## config.mk

```make
export PLATFORM = ihp-sg13g2
export DESIGN_NAME = uart_rx
export DESIGN_NICKNAME = d
export VERILOG_FILES = /design/src/rtl/uart_rx.sv
export SDC_FILE = /design/constraint.sdc
export NUM_CORES = 1
export LEC_CHECK = 0
export ABC_AREA = 1
export BUFFER_PORTS_ARGS = -buffer_cell sg13g2_buf_2
export CORE_MARGIN = 25
export CORE_UTILIZATION = 52
export CTS_CLUSTER_DIAMETER = 120
export DETAILED_ROUTE_END_ITERATION = 10
export GPL_ROUTABILITY_DRIVEN = 0
export PLACE_DENSITY_LB_ADDON = 0.1
export REMOVE_ABC_BUFFERS = 1
export SETUP_SLACK_MARGIN = 0.4
export SLEW_MARGIN = 0
export SYNTH_ARGS = -nofsm -noshare
export SYNTH_HDL_FRONTEND = slang
export SYNTH_SLANG_ARGS = --single-unit
```

## constraint.sdc

```tcl
create_clock -name sys_clk -period 1.3 [get_ports sys_clk]
set_input_delay 0.195 -clock sys_clk [delete_from_list [all_inputs] [get_ports sys_clk]]
set_output_delay 0.195 -clock sys_clk [all_outputs]
set_load 0.02 [all_outputs]
```

## src/rtl/uart_rx.sv

```systemverilog
// 8N1 UART receiver: synchronises the RX pin, centre-samples each bit with a
// baud counter and reports either a received byte or a framing error.
module uart_rx #(
  parameter int unsigned CLK_FREQ = 50000000,
  parameter int unsigned UART_BPS = 960000
) (
  input  logic       sys_clk,
  input  logic       sys_rst_n,
  input  logic       uart_rxd,
  output logic [7:0] uart_data,
  output logic       uart_done,
  output logic       frame_err,
  output logic       uart_busy
);

  localparam int unsigned CNT_W   = 16;
  localparam int unsigned DATA_W  = 8;
  localparam int unsigned BIT_W   = 3;
  localparam int unsigned BPS_CNT = CLK_FREQ / UART_BPS;
  localparam int unsigned HALF    = BPS_CNT / 2;

  localparam logic [CNT_W-1:0] CNT_HALF = CNT_W'(HALF);
  localparam logic [CNT_W-1:0] CNT_LAST = CNT_W'(BPS_CNT - 1);
  localparam logic [BIT_W-1:0] BIT_LAST = BIT_W'(DATA_W - 1);

  typedef enum logic [1:0] {
    IDLE,
    START,
    DATA,
    STOP
  } state_t;

  state_t              state_q, state_n;
  logic [CNT_W-1:0]    clk_cnt_q, clk_cnt_n;
  logic [BIT_W-1:0]    bit_cnt_q, bit_cnt_n;
  logic [DATA_W-1:0]   shift_q, shift_n;
  logic [DATA_W-1:0]   data_q, data_n;
  logic                done_q, done_n;
  logic                ferr_q, ferr_n;
  logic                busy_q, busy_n;

  logic rxd_d0, rxd_d1, rxd_prev;
  logic rxd_s;
  logic start_edge;

  // Two-flop synchroniser plus one delay stage for falling-edge detection
  always_ff @(posedge sys_clk or negedge sys_rst_n) begin
    if (!sys_rst_n) begin
      rxd_d0   <= 1'b1;
      rxd_d1   <= 1'b1;
      rxd_prev <= 1'b1;
    end else begin
      rxd_d0   <= uart_rxd;
      rxd_d1   <= rxd_d0;
      rxd_prev <= rxd_d1;
    end
  end

  assign rxd_s      = rxd_d1;
  assign start_edge = !rxd_s && rxd_prev;

  // State and datapath registers
  always_ff @(posedge sys_clk or negedge sys_rst_n) begin
    if (!sys_rst_n) begin
      state_q   <= IDLE;
      clk_cnt_q <= '0;
      bit_cnt_q <= '0;
      shift_q   <= '0;
      data_q    <= '0;
      done_q    <= 1'b0;
      ferr_q    <= 1'b0;
      busy_q    <= 1'b0;
    end else begin
      state_q   <= state_n;
      clk_cnt_q <= clk_cnt_n;
      bit_cnt_q <= bit_cnt_n;
      shift_q   <= shift_n;
      data_q    <= data_n;
      done_q    <= done_n;
      ferr_q    <= ferr_n;
      busy_q    <= busy_n;
    end
  end

  // Next-state and next-output logic
  always_comb begin
    state_n   = state_q;
    clk_cnt_n = clk_cnt_q + CNT_W'(1);
    bit_cnt_n = bit_cnt_q;
    shift_n   = shift_q;
    data_n    = data_q;
    done_n    = 1'b0;
    ferr_n    = 1'b0;

    unique case (state_q)
      IDLE: begin
        clk_cnt_n = '0;
        if (start_edge) begin
          state_n = START;
        end
      end

      START: begin
        // A line already back high at mid-start is treated as noise
        if (clk_cnt_q == CNT_HALF && rxd_s) begin
          state_n   = IDLE;
          clk_cnt_n = '0;
        end else if (clk_cnt_q == CNT_LAST) begin
          state_n   = DATA;
          clk_cnt_n = '0;
          bit_cnt_n = '0;
        end
      end

      DATA: begin
        if (clk_cnt_q == CNT_HALF) begin
          shift_n[bit_cnt_q] = rxd_s;
        end
        if (clk_cnt_q == CNT_LAST) begin
          clk_cnt_n = '0;
          if (bit_cnt_q == BIT_LAST) begin
            state_n = STOP;
          end else begin
            bit_cnt_n = bit_cnt_q + BIT_W'(1);
          end
        end
      end

      STOP: begin
        // Return at mid-stop so a back-to-back start edge is not missed
        if (clk_cnt_q == CNT_HALF) begin
          state_n   = IDLE;
          clk_cnt_n = '0;
          if (rxd_s) begin
            data_n = shift_q;
            done_n = 1'b1;
          end else begin
            ferr_n = 1'b1;
          end
        end
      end

      default: begin
        state_n   = IDLE;
        clk_cnt_n = '0;
      end
    endcase

    busy_n = (state_n != IDLE);
  end

  assign uart_data = data_q;
  assign uart_done = done_q;
  assign frame_err = ferr_q;
  assign uart_busy = busy_q;

endmodule

```

* Yosys cells after proc, flatten, opt, wreduce, memory -nomap -nowiden
Cells that the tools add are included.
W data, S select, Z words.
** Storage, ports and cells
- Flip-flop bits (word level) :: 43
- Bits in latches :: 0
- RAM bits :: 0
- ROM bits :: 0
- Input bits :: 3
- Output and inout bits :: 11
- Logic and storage cells :: 60
- Memories kept :: 0
** Cells by class
- Add/sub/neg operators :: 2
- Multiply operators :: 0
- Divide/modulo/power cells :: 0
- Order comparisons :: 2
- Eq/ne operators :: 10
- Shifts and indexed selects :: 0
- Muxes and demuxes :: 25
- Bitwise operators :: 0
- Reductions and logical operators :: 10
** Operators with widths (count)
- $pmux W16 S4 :: 1
- $mux W16 :: 3
- $add A16 B1 Y16 const B :: 1
- $eq A16 B5 Y1 const B :: 1
- $eq A16 B6 Y1 const B :: 1
- $mux W2 :: 6
- $mux W3 :: 4
- $bwmux W8 :: 1
- $ne A2 B2 Y1 const B :: 4
- $pmux W2 S4 :: 1
- $mux W1 :: 7
- $pmux W3 S2 :: 1
- $reduce_and A5 Y1 :: 1
- $eq A2 B2 Y1 const B :: 2
- $lt A3 B4 Y1 const B :: 1
- $reduce_bool A2 Y1 :: 2
- $add A3 B1 Y3 const B :: 1
- $demux W1 S3 :: 1
- $eq A3 B3 Y1 const B :: 1
- $ge A3 B1 Y1 const B :: 1
- $logic_and A1 B1 Y1 :: 3
- $reduce_and A3 Y1 :: 1
- $eq A2 B1 Y1 const B :: 1
- $logic_not A2 Y1 :: 1
- 2 further kinds :: 2

* Logic depth before layout (Yosys ltp)
Gate-level depths: netlist of the first run.
- Depth in word-level cells :: 5
- Mapped depth :: 10
- Mapped depth without buffers :: 10

* Least setup slack after synthesis of the first run
Ideal clock, no wire load.
- Path kind :: register -> register
- Start :: register clk_cnt_q[2]
- End :: register clk_cnt_q[15]
- Setup time :: 0.119 ns
- Data arrival time :: 1.233 ns
- Data required time :: 1.181 ns
- Path slack :: -0.053 ns
- Stages on the path, launching flop included :: 10
- Path buffers :: 0
- Clock period less this slack :: 1.353 ns
- Path through :: dfrbpq_1 inv_8 nor3_2 nand4_1 nor3_2 nand3_1 nor3_2 nand2_2 nand2b_2 nor2b_2
** On the way
- Cells in the longest elaborated chain, start to end :: 4
- Elaborated cells on any way between the ends :: 8
- Those cells by class :: add/sub: 1; eq/ne: 2; mux: 4; reduce/logical: 1
** RTL lines
- start: declaration :: line 34 : logic [CNT_W-1:0] clk_cnt_q, clk_cnt_n;
- start signal: assignment :: line 75 : clk_cnt_q <= clk_cnt_n;
- $add A16 B1 Y16 (tied with other cells) :: line 88 : clk_cnt_n = clk_cnt_q + CNT_W'(1);
- $mux W16 / $logic_and A1 B1 Y1 (equally long branches) :: line 108, 119, 105
- $mux W16 :: line 105 : if (clk_cnt_q == CNT_HALF && rxd_s) begin
- $pmux W16 S4 (*) :: line 95 : unique case (state_q)
- net clk_cnt_n[15] :: line 34
The timed path passes the listed nets; every way through them passes the cells marked *.
A chain may end at the register's enable or synchronous reset.

* Final worst setup path of the first run
- Start :: register clk_cnt_q[5]
- End :: register bit_cnt_q[0]
** On the way
- Cells in the longest elaborated chain, start to end :: 4
- Elaborated cells on any way between the ends :: 7
- Those cells by class :: eq/ne: 5; reduce/logical: 2
** RTL lines
- $eq A16 B5 Y1 :: line 105
- $logic_and A1 B1 Y1 :: line 105
- $ne A2 B2 Y1 (no line)
- $reduce_and A5 Y1 (no line) (*)
- end signal: assignment :: line 76 : bit_cnt_q <= bit_cnt_n;
- end: declaration :: line 35 : logic [BIT_W-1:0] bit_cnt_q, bit_cnt_n;
Mark *: on every way between the ends. The rest lies on a longest branch, timed or not.

==> results of run 1 <==
power groups by stage:
stage	clock (W)	combinational [W]	sequential, W
global route	0.000606	0.000566	0.00204
floorplan	0	0.000217	0.00204
detailed placement	0	0.000330	0.00204
finish	0.000546	0.000516	0.00203
CTS	0.000561	0.000412	0.00202
global placement	0	0.000323	0.00203
per-stage QoR:
stage          power (W)  cell area (sq um)
3_3_place_gp     0.00236               3670
6_report         0.00309               4380
3_5_place_dp     0.00237               3670
5_1_grt          0.00321               4380
4_1_cts          0.00300               4150
2_1_floorplan    0.00225               3410
layout make-up:
class                   instances  share of cell area
clock buffers                   9              0.0298
flip-flops and latches         43               0.486
clock inverters                 5             0.00621
inverters                      27              0.0422
repair buffers                 68               0.135
multi-input cells             122               0.301
registers in the layout, indices dropped and copies added, names as in the netlist:
signal	flops
bit_cnt_q	3
rxd_d1	1
frame_err	1
state_q	2
uart_busy	1
clk_cnt_q	16
uart_done	1
uart_data	8
rxd_prev	1
rxd_d0	1
shift_q	8
layout by cell type (no fill, tap or decap), types with 2 or more instances in the layout:
master,instances
sg13g2_nor2_2,12
sg13g2_nor3_2,8
sg13g2_nor4_2,4
sg13g2_a21oi_2,6
sg13g2_nor2b_1,2
sg13g2_inv_8,2
sg13g2_buf_4,10
sg13g2_a21oi_1,2
sg13g2_nand2_2,6
sg13g2_inv_2,4
sg13g2_o21ai_1,10
sg13g2_nor2_1,14
sg13g2_nand4_1,4
sg13g2_buf_2,23
sg13g2_nand2b_1,3
sg13g2_dfrbpq_2,12
sg13g2_buf_1,41
sg13g2_a22oi_1,2
sg13g2_mux2_1,8
sg13g2_nand2_1,16
sg13g2_nor3_1,11
sg13g2_nand3_1,10
sg13g2_dfrbpq_1,31
sg13g2_buf_8,3
sg13g2_inv_1,25
how the worst max path moves through the flow:
stage / start / to / slack (ns) / cells after the start
floorplan: clk_cnt_q[2] / clk_cnt_q[15] / -0.05 / 9
global placement: clk_cnt_q[6] / shift_q[2] / -0.05 / 9
detailed placement: clk_cnt_q[6] / shift_q[0] / -0.11 / 10
CTS: clk_cnt_q[2] / clk_cnt_q[15] / 0.04 / 9
global route: clk_cnt_q[5] / bit_cnt_q[0] / -0.12 / 9
finish: clk_cnt_q[5] / bit_cnt_q[0] / -0.03 / 9
kinds of logic (layout without fill, tap and decap cells):
family	after synthesis	after routing	synth area share
and+or+nand+nor	94	94	0.239
buffers and inverters	29	109	0.0508
AOI/OAI and AO/OA	20	20	0.0539
DFF	43	43	0.614
muxes	8	8	0.0423
repair_timing:
item	in CTS	in global routing
resized for setup	39	29
setup buffers	25	12
setup endpoints to repair	40	40
pin swaps	17	17
endpoints found under the hold margin	0	0
per-layer routing:
layer | GRT usage | vias to the layer above | routed length (microns)
Metal4 | 0 | 0 | 353
Metal1 | - | 835 | -
Metal5 | 0 | - | 0
Metal2 | 0.119 | 699 | 3330
Metal3 | 0.0688 | 56 | 2420
critical path, cell delays in order (launching register included):
cell and delay, ns:
sg13g2_dfrbpq_2 0.22, sg13g2_nand2_2 0.06, sg13g2_buf_1 0.09, sg13g2_nor3_1 0.13, sg13g2_nand4_1 0.25, sg13g2_a21oi_2 0.14
sg13g2_buf_2 0.11, sg13g2_buf_2 0.08, sg13g2_nand3_1 0.06, sg13g2_o21ai_1 0.05
==> results.sh, run 1 <==
export IMPL_reg2reg_to="bit_cnt_q[0]"
export IMPL_synth_area_leader_cell="sg13g2_dfrbpq_1"
export IMPL_fin_crit_sh=1.02
export IMPL_slew_limit_headroom=0.910
export IMPL_route_vias_total=1590
export IMPL_wl_per_cell_microns=22.3
export IMPL_cts_hold_buf=0
export IMPL_finClkSkew_ns=0.00508
export IMPL_synthesis_yosys_warnings=1
export IMPL_post_route_util=0.685
export IMPL_vdd_ir_drop_max_mv=5.69
export IMPL_power_share_switching=0.212
export IMPL_grt_max_degree=9
export IMPL_start_util=0.536
export IMPL_place_ws_ns=-0.110
export IMPL_final_setup_worst_slack_ns=-0.0286
export IMPL_yosysUniqueCellTypes=21
export IMPL_netlist_top_cells_count="sg13g2_dfrbpq_1 (43), sg13g2_inv_1 (26), sg13g2_nor2_1 (26)"
export IMPL_syn_inst_count=194
export IMPL_synthMostInstantiatedCell="sg13g2_dfrbpq_1"
export IMPL_postSynthRegisterBits=43
export IMPL_multiInputGateArea_sq_mm=0.00132
export IMPL_dpl_hpwl_microns=3870
export IMPL_hold_path_startpoint="uart_rxd"
export IMPL_cts_inserted_buffers=9
export IMPL_drt_vias_per_instance=5.80
export IMPL_layout_filler_cells=291
export IMPL_post_route_drc_count=0
export IMPL_groute_usage_overall=0.0456
export IMPL_first_global_vias=1508
export IMPL_outcome="finished, violations left"
export IMPL_boundaryPins=14
export IMPL_syn_area_per_cell_sq_um=17.7
export IMPL_n_tap_cell=0
export IMPL_timing_worst_setup_path_type="reg2reg"
export IMPL_timing_critical_path_to_type="flip-flop"
export IMPL_failed_checks="negative setup slack"
export IMPL_synth_cell_area_sq_mm=0.00343
export IMPL_sequential_cell_area_sq_mm=0.00213
export IMPL_worst_hold_slack_ns=0.0747
export IMPL_postRouteAntennaNets=0
export IMPL_htreeDepth=3
export IMPL_clk_insertion_delay_late_ns=0.23
export IMPL_die_area_sq_mm=0.0172
export IMPL_achievable_frequency_mhz=753
export IMPL_power_switching_w=0.000657
export IMPL_ff2ff_path_depth=9
export IMPL_setup_reg_to_reg_worst_slack_ns=-0.03
export IMPL_worst_ep_required_time_ns=1.40
export IMPL_min_delay_worst_endpoint="rxd_d0"
export IMPL_dp_cells=223
export IMPL_worstHoldPathType="in2reg"
export IMPL_antennaDiodeCount=0
export IMPL_final_layout_size_suffix_gt1_frac=0.343
export IMPL_leakage_power_of_the_design_nw=154
export IMPL_power_frac_seq=0.657
export IMPL_rsz0062_at_grt="yes"
export IMPL_fin_tns_setup_ns=-0.0593
export IMPL_grt_pass1_wl_microns=8880
export IMPL_initialDrtViolationCount=134
export IMPL_final_max_slew_viol_count=0
export IMPL_cts_tree="built"
export IMPL_timing_critical_path_from_type="flip-flop"
export IMPL_worst_slew_pin_transition_ns=0.226
export IMPL_r2r_start="clk_cnt_q[5]"
export IMPL_final_net_count=274
export IMPL_hold_path_depth=2
export IMPL_dieWidth_microns=131
export IMPL_tritoncts_num_sinks=43
export IMPL_master_cell_of_the_clock_root_buffer="sg13g2_buf_4"
export IMPL_clockPowerShare=0.177
export IMPL_path_max_fanout=3
export IMPL_timing_final_setup_violations=4
export IMPL_synth_area_leaders="sg13g2_dfrbpq_1 (61%), sg13g2_nor2_1 (5.5%), sg13g2_mux2_1 (4.2%), sg13g2_nand2_1 (4.2%), sg13g2_nor3_1 (4.2%)"
export IMPL_area_delta_synth_final_pct=27.8
export IMPL_report_final_hold_viol_count=0
export IMPL_powerDensity_mw_per_mm2=705
export IMPL_cellInternalPower_w=0.00243
export IMPL_die_height_microns=131
export IMPL_comb_pwr_share=0.167
export IMPL_post_route_min_period_ns=1.33
export IMPL_num_rows=21
export IMPL_core_area_sq_mm=0.00640
export IMPL_clkSlewWorstSetupHoldPaths_ns=0.05
export IMPL_antenna_found_initial=0
export IMPL_fin_cells=274
export IMPL_cp_data_arrival_time_ns=1.42
export IMPL_clk_path_buf_depth=2
export IMPL_dr_pass1_iters=4
export IMPL_drv_fanout=0
export IMPL_synth_top_area_share=0.614
export IMPL_detail_route_wirelength_microns=6110
export IMPL_io_buffer_count=13
export IMPL_synth_seq_area_share=0.614
export IMPL_synth_ff_type="sg13g2_dfrbpq_1"
export IMPL_drv_max_cap_violation_count=0
export IMPL_grt_overflow_total=0
No activity file was read; power rests on OpenSTA's default activity.
==> run 2, diff against run 1 <==
SKIP_CTS_REPAIR_TIMING = 1   (was not set)
==> run 2 against run 1 <==
The run still ends with negative setup slack unresolved. Clock skew shrank 0.00053 ns. Sequential power about the same. First-iteration DRC count fell by 32%. Worst hold slack worse by 0.0012 ns. Die area did not move. Non-clock buffer count fell by 19. Global-route usage shrank 0.36 points. Largest cell class unchanged. Critical endpoint is now clk_cnt_q[14]. Clock-buffer cell count did not move. Flip-flop and latch count did not move. Critical path depth did not move. Power decreased by 4.2%. Fmax down 2.9%.
==> results.sh, run 2 (same netlist as run 1, synthesis figures left out) <==
export IMPL_layout_filler_cells=334
export IMPL_cts_inserted_buffers=9
export IMPL_final_setup_worst_slack_ns=-0.0683
export IMPL_multiInputGateArea_sq_mm=0.00123
export IMPL_slew_limit_headroom=0.916
export IMPL_worst_hold_slack_ns=0.0735
export IMPL_worstHoldPathType="in2reg"
export IMPL_worst_path_max_delay_cell="sg13g2_dfrbpq_2"
export IMPL_report_power_total_w=0.00296
export IMPL_rsz0062_at_grt="yes"
export IMPL_leakage_power_of_the_design_nw=164
export IMPL_dpl_hpwl_microns=3870
export IMPL_post_route_min_period_ns=1.37
export IMPL_groute_usage_overall=0.0419
export IMPL_largest_reg_flops=16
export IMPL_antennaDiodeCount=0
export IMPL_mostFrequentLayoutCells="sg13g2_dfrbpq_1 (37), sg13g2_buf_1 (30), sg13g2_inv_1 (29)"
export IMPL_grt_pass1_wl_microns=8110
export IMPL_powerDensity_mw_per_mm2=727
export IMPL_cts_tree="built"
export IMPL_final_max_slew_viol_count=0
export IMPL_drv_max_cap_violation_count=0
export IMPL_io_buffer_count=13
export IMPL_timing_final_setup_violations=2
export IMPL_achievable_frequency_mhz=731
export IMPL_critPathTopFamily="simple AND/OR/NAND/NOR gates"
export IMPL_grt_max_degree=9
export IMPL_timing_critical_path_from_type="flip-flop"
export IMPL_timing_critical_path_to_type="flip-flop"
export IMPL_timing_worst_setup_path_type="reg2reg"
export IMPL_route_vias_total=1468
export IMPL_fin_crit_sh=1.05
export IMPL_largest_stage_delay_worst_path_ns=0.20
export IMPL_dp_cells=223
export IMPL_postRouteAntennaNets=0
export IMPL_post_route_drc_count=0
export IMPL_n_tap_cell=0
export IMPL_clk_insertion_delay_late_ns=0.23
export IMPL_outcome="finished, violations left"
export IMPL_most_flops_register="clk_cnt_q"
export IMPL_clkSlewWorstSetupHoldPaths_ns=0.04
export IMPL_worst_slew_pin_transition_ns=0.210
export IMPL_first_global_vias=1415
export IMPL_initialDrtViolationCount=91
export IMPL_cp_data_arrival_time_ns=1.47
export IMPL_path_max_fanout=4
export IMPL_core_area_sq_mm=0.00640
export IMPL_drv_fanout=0
export IMPL_postPlaceCellArea_sq_mm=0.00367
export IMPL_fin_cells=255
export IMPL_start_util=0.536
export IMPL_fin_area_sq_mm=0.00407
export IMPL_final_net_count=255
export IMPL_boundaryPins=14
export IMPL_failed_checks="negative setup slack"
export IMPL_grt_overflow_total=0
export IMPL_detail_route_wirelength_microns=5360
export IMPL_area_delta_synth_final_pct=18.8
export IMPL_dieWidth_microns=131
export IMPL_htreeDepth=3
export IMPL_report_final_hold_viol_count=0
export IMPL_die_area_sq_mm=0.0172
export IMPL_finClkSkew_ns=0.00455
export IMPL_wl_per_cell_microns=21.0
export IMPL_layout_commonest_cell="sg13g2_dfrbpq_1"
export IMPL_cp_num_buf_inv=1
export IMPL_final_layout_size_suffix_gt1_frac=0.239
export IMPL_dr_pass1_iters=4
export IMPL_drt_vias_per_instance=5.76
export IMPL_antenna_found_initial=0
export IMPL_master_cell_of_the_clock_root_buffer="sg13g2_buf_4"
export IMPL_worst_ep_required_time_ns=1.40
export IMPL_clk_path_buf_depth=2
export IMPL_crit_path_cell_trace="nand2_2 > nor3_2 > nand4_1 > nor3_2 > nand3_1 > nor3_2 > buf_1 > o21ai_1 > nor2b_1"
export IMPL_vdd_ir_drop_max_mv=6.43
export IMPL_sequential_cell_area_sq_mm=0.00212
export IMPL_num_rows=21
export IMPL_worst_path_most_repeated_cell="sg13g2_nor3_2"
export IMPL_die_height_microns=131
export IMPL_tritoncts_num_sinks=43
==> run 2: cell types whose count changed in the layout (fill, tap and decap cells not counted), moves of 6 or more <==
cell             previous run  this run
sg13g2_buf_1               41        30
sg13g2_dfrbpq_2            12         6
sg13g2_dfrbpq_1            31        37
sg13g2_buf_2               23        17
==> run 2: final timing paths <==
path,from,end,slack (ns),depth (start not counted)
worst max-delay path,clk_cnt_q[1],clk_cnt_q[14],-0.07,9
worst min register to register,rxd_d0,rxd_d1,0.20,0
worst min-delay path,uart_rxd,rxd_d0,0.07,2
max in group asynchronous,sys_rst_n,rxd_prev,0.75,3
worst max register to register,clk_cnt_q[1],clk_cnt_q[14],-0.07,9
min in group asynchronous,sys_rst_n,shift_q[4],0.21,1
==> run 2: metal layers <==
metal	GRT usage	routed length (microns)	vias up	part of all wire
Metal4	0	36	0	0.0067
Metal1	-	-	797	-
Metal5	0	0	-	0
Metal2	0.105	3020	659	0.56
Metal3	0.0671	2300	12	0.43
==> run 2: stage by stage <==
stage | utilization | TNS, ns | worst slack (ns)
floorplan | - | -0.0658 | -0.0525
global placement | 0.574 | -0.108 | -0.0459
detailed placement | 0.574 | -0.583 | -0.110
CTS | 0.599 | -0.903 | -0.149
global route | 0.636 | -1.19 | -0.169
finish | 0.636 | -0.106 | -0.0683
==> run 2: area by class of cell <==
cell class | instances | area share
Timing Repair Buffer | 49 | 0.0984
Sequential cell | 43 | 0.520
Clock inverter | 5 | 0.00668
Inverter | 27 | 0.0401
Clock buffer | 9 | 0.0321
Multi-Input combinational cell | 122 | 0.303
==> run 2: power breakdown <==
| part | internal, W | total, W | switching [W] |
|---|---|---|---|
| clock | 0.000265 | 0.000545 | 0.000280 |
| combinational | 0.000138 | 0.000386 | 0.000248 |
| sequential | 0.00196 | 0.00203 | 0.0000698 |
| total | 0.00236 | 0.00296 | 0.000597 |
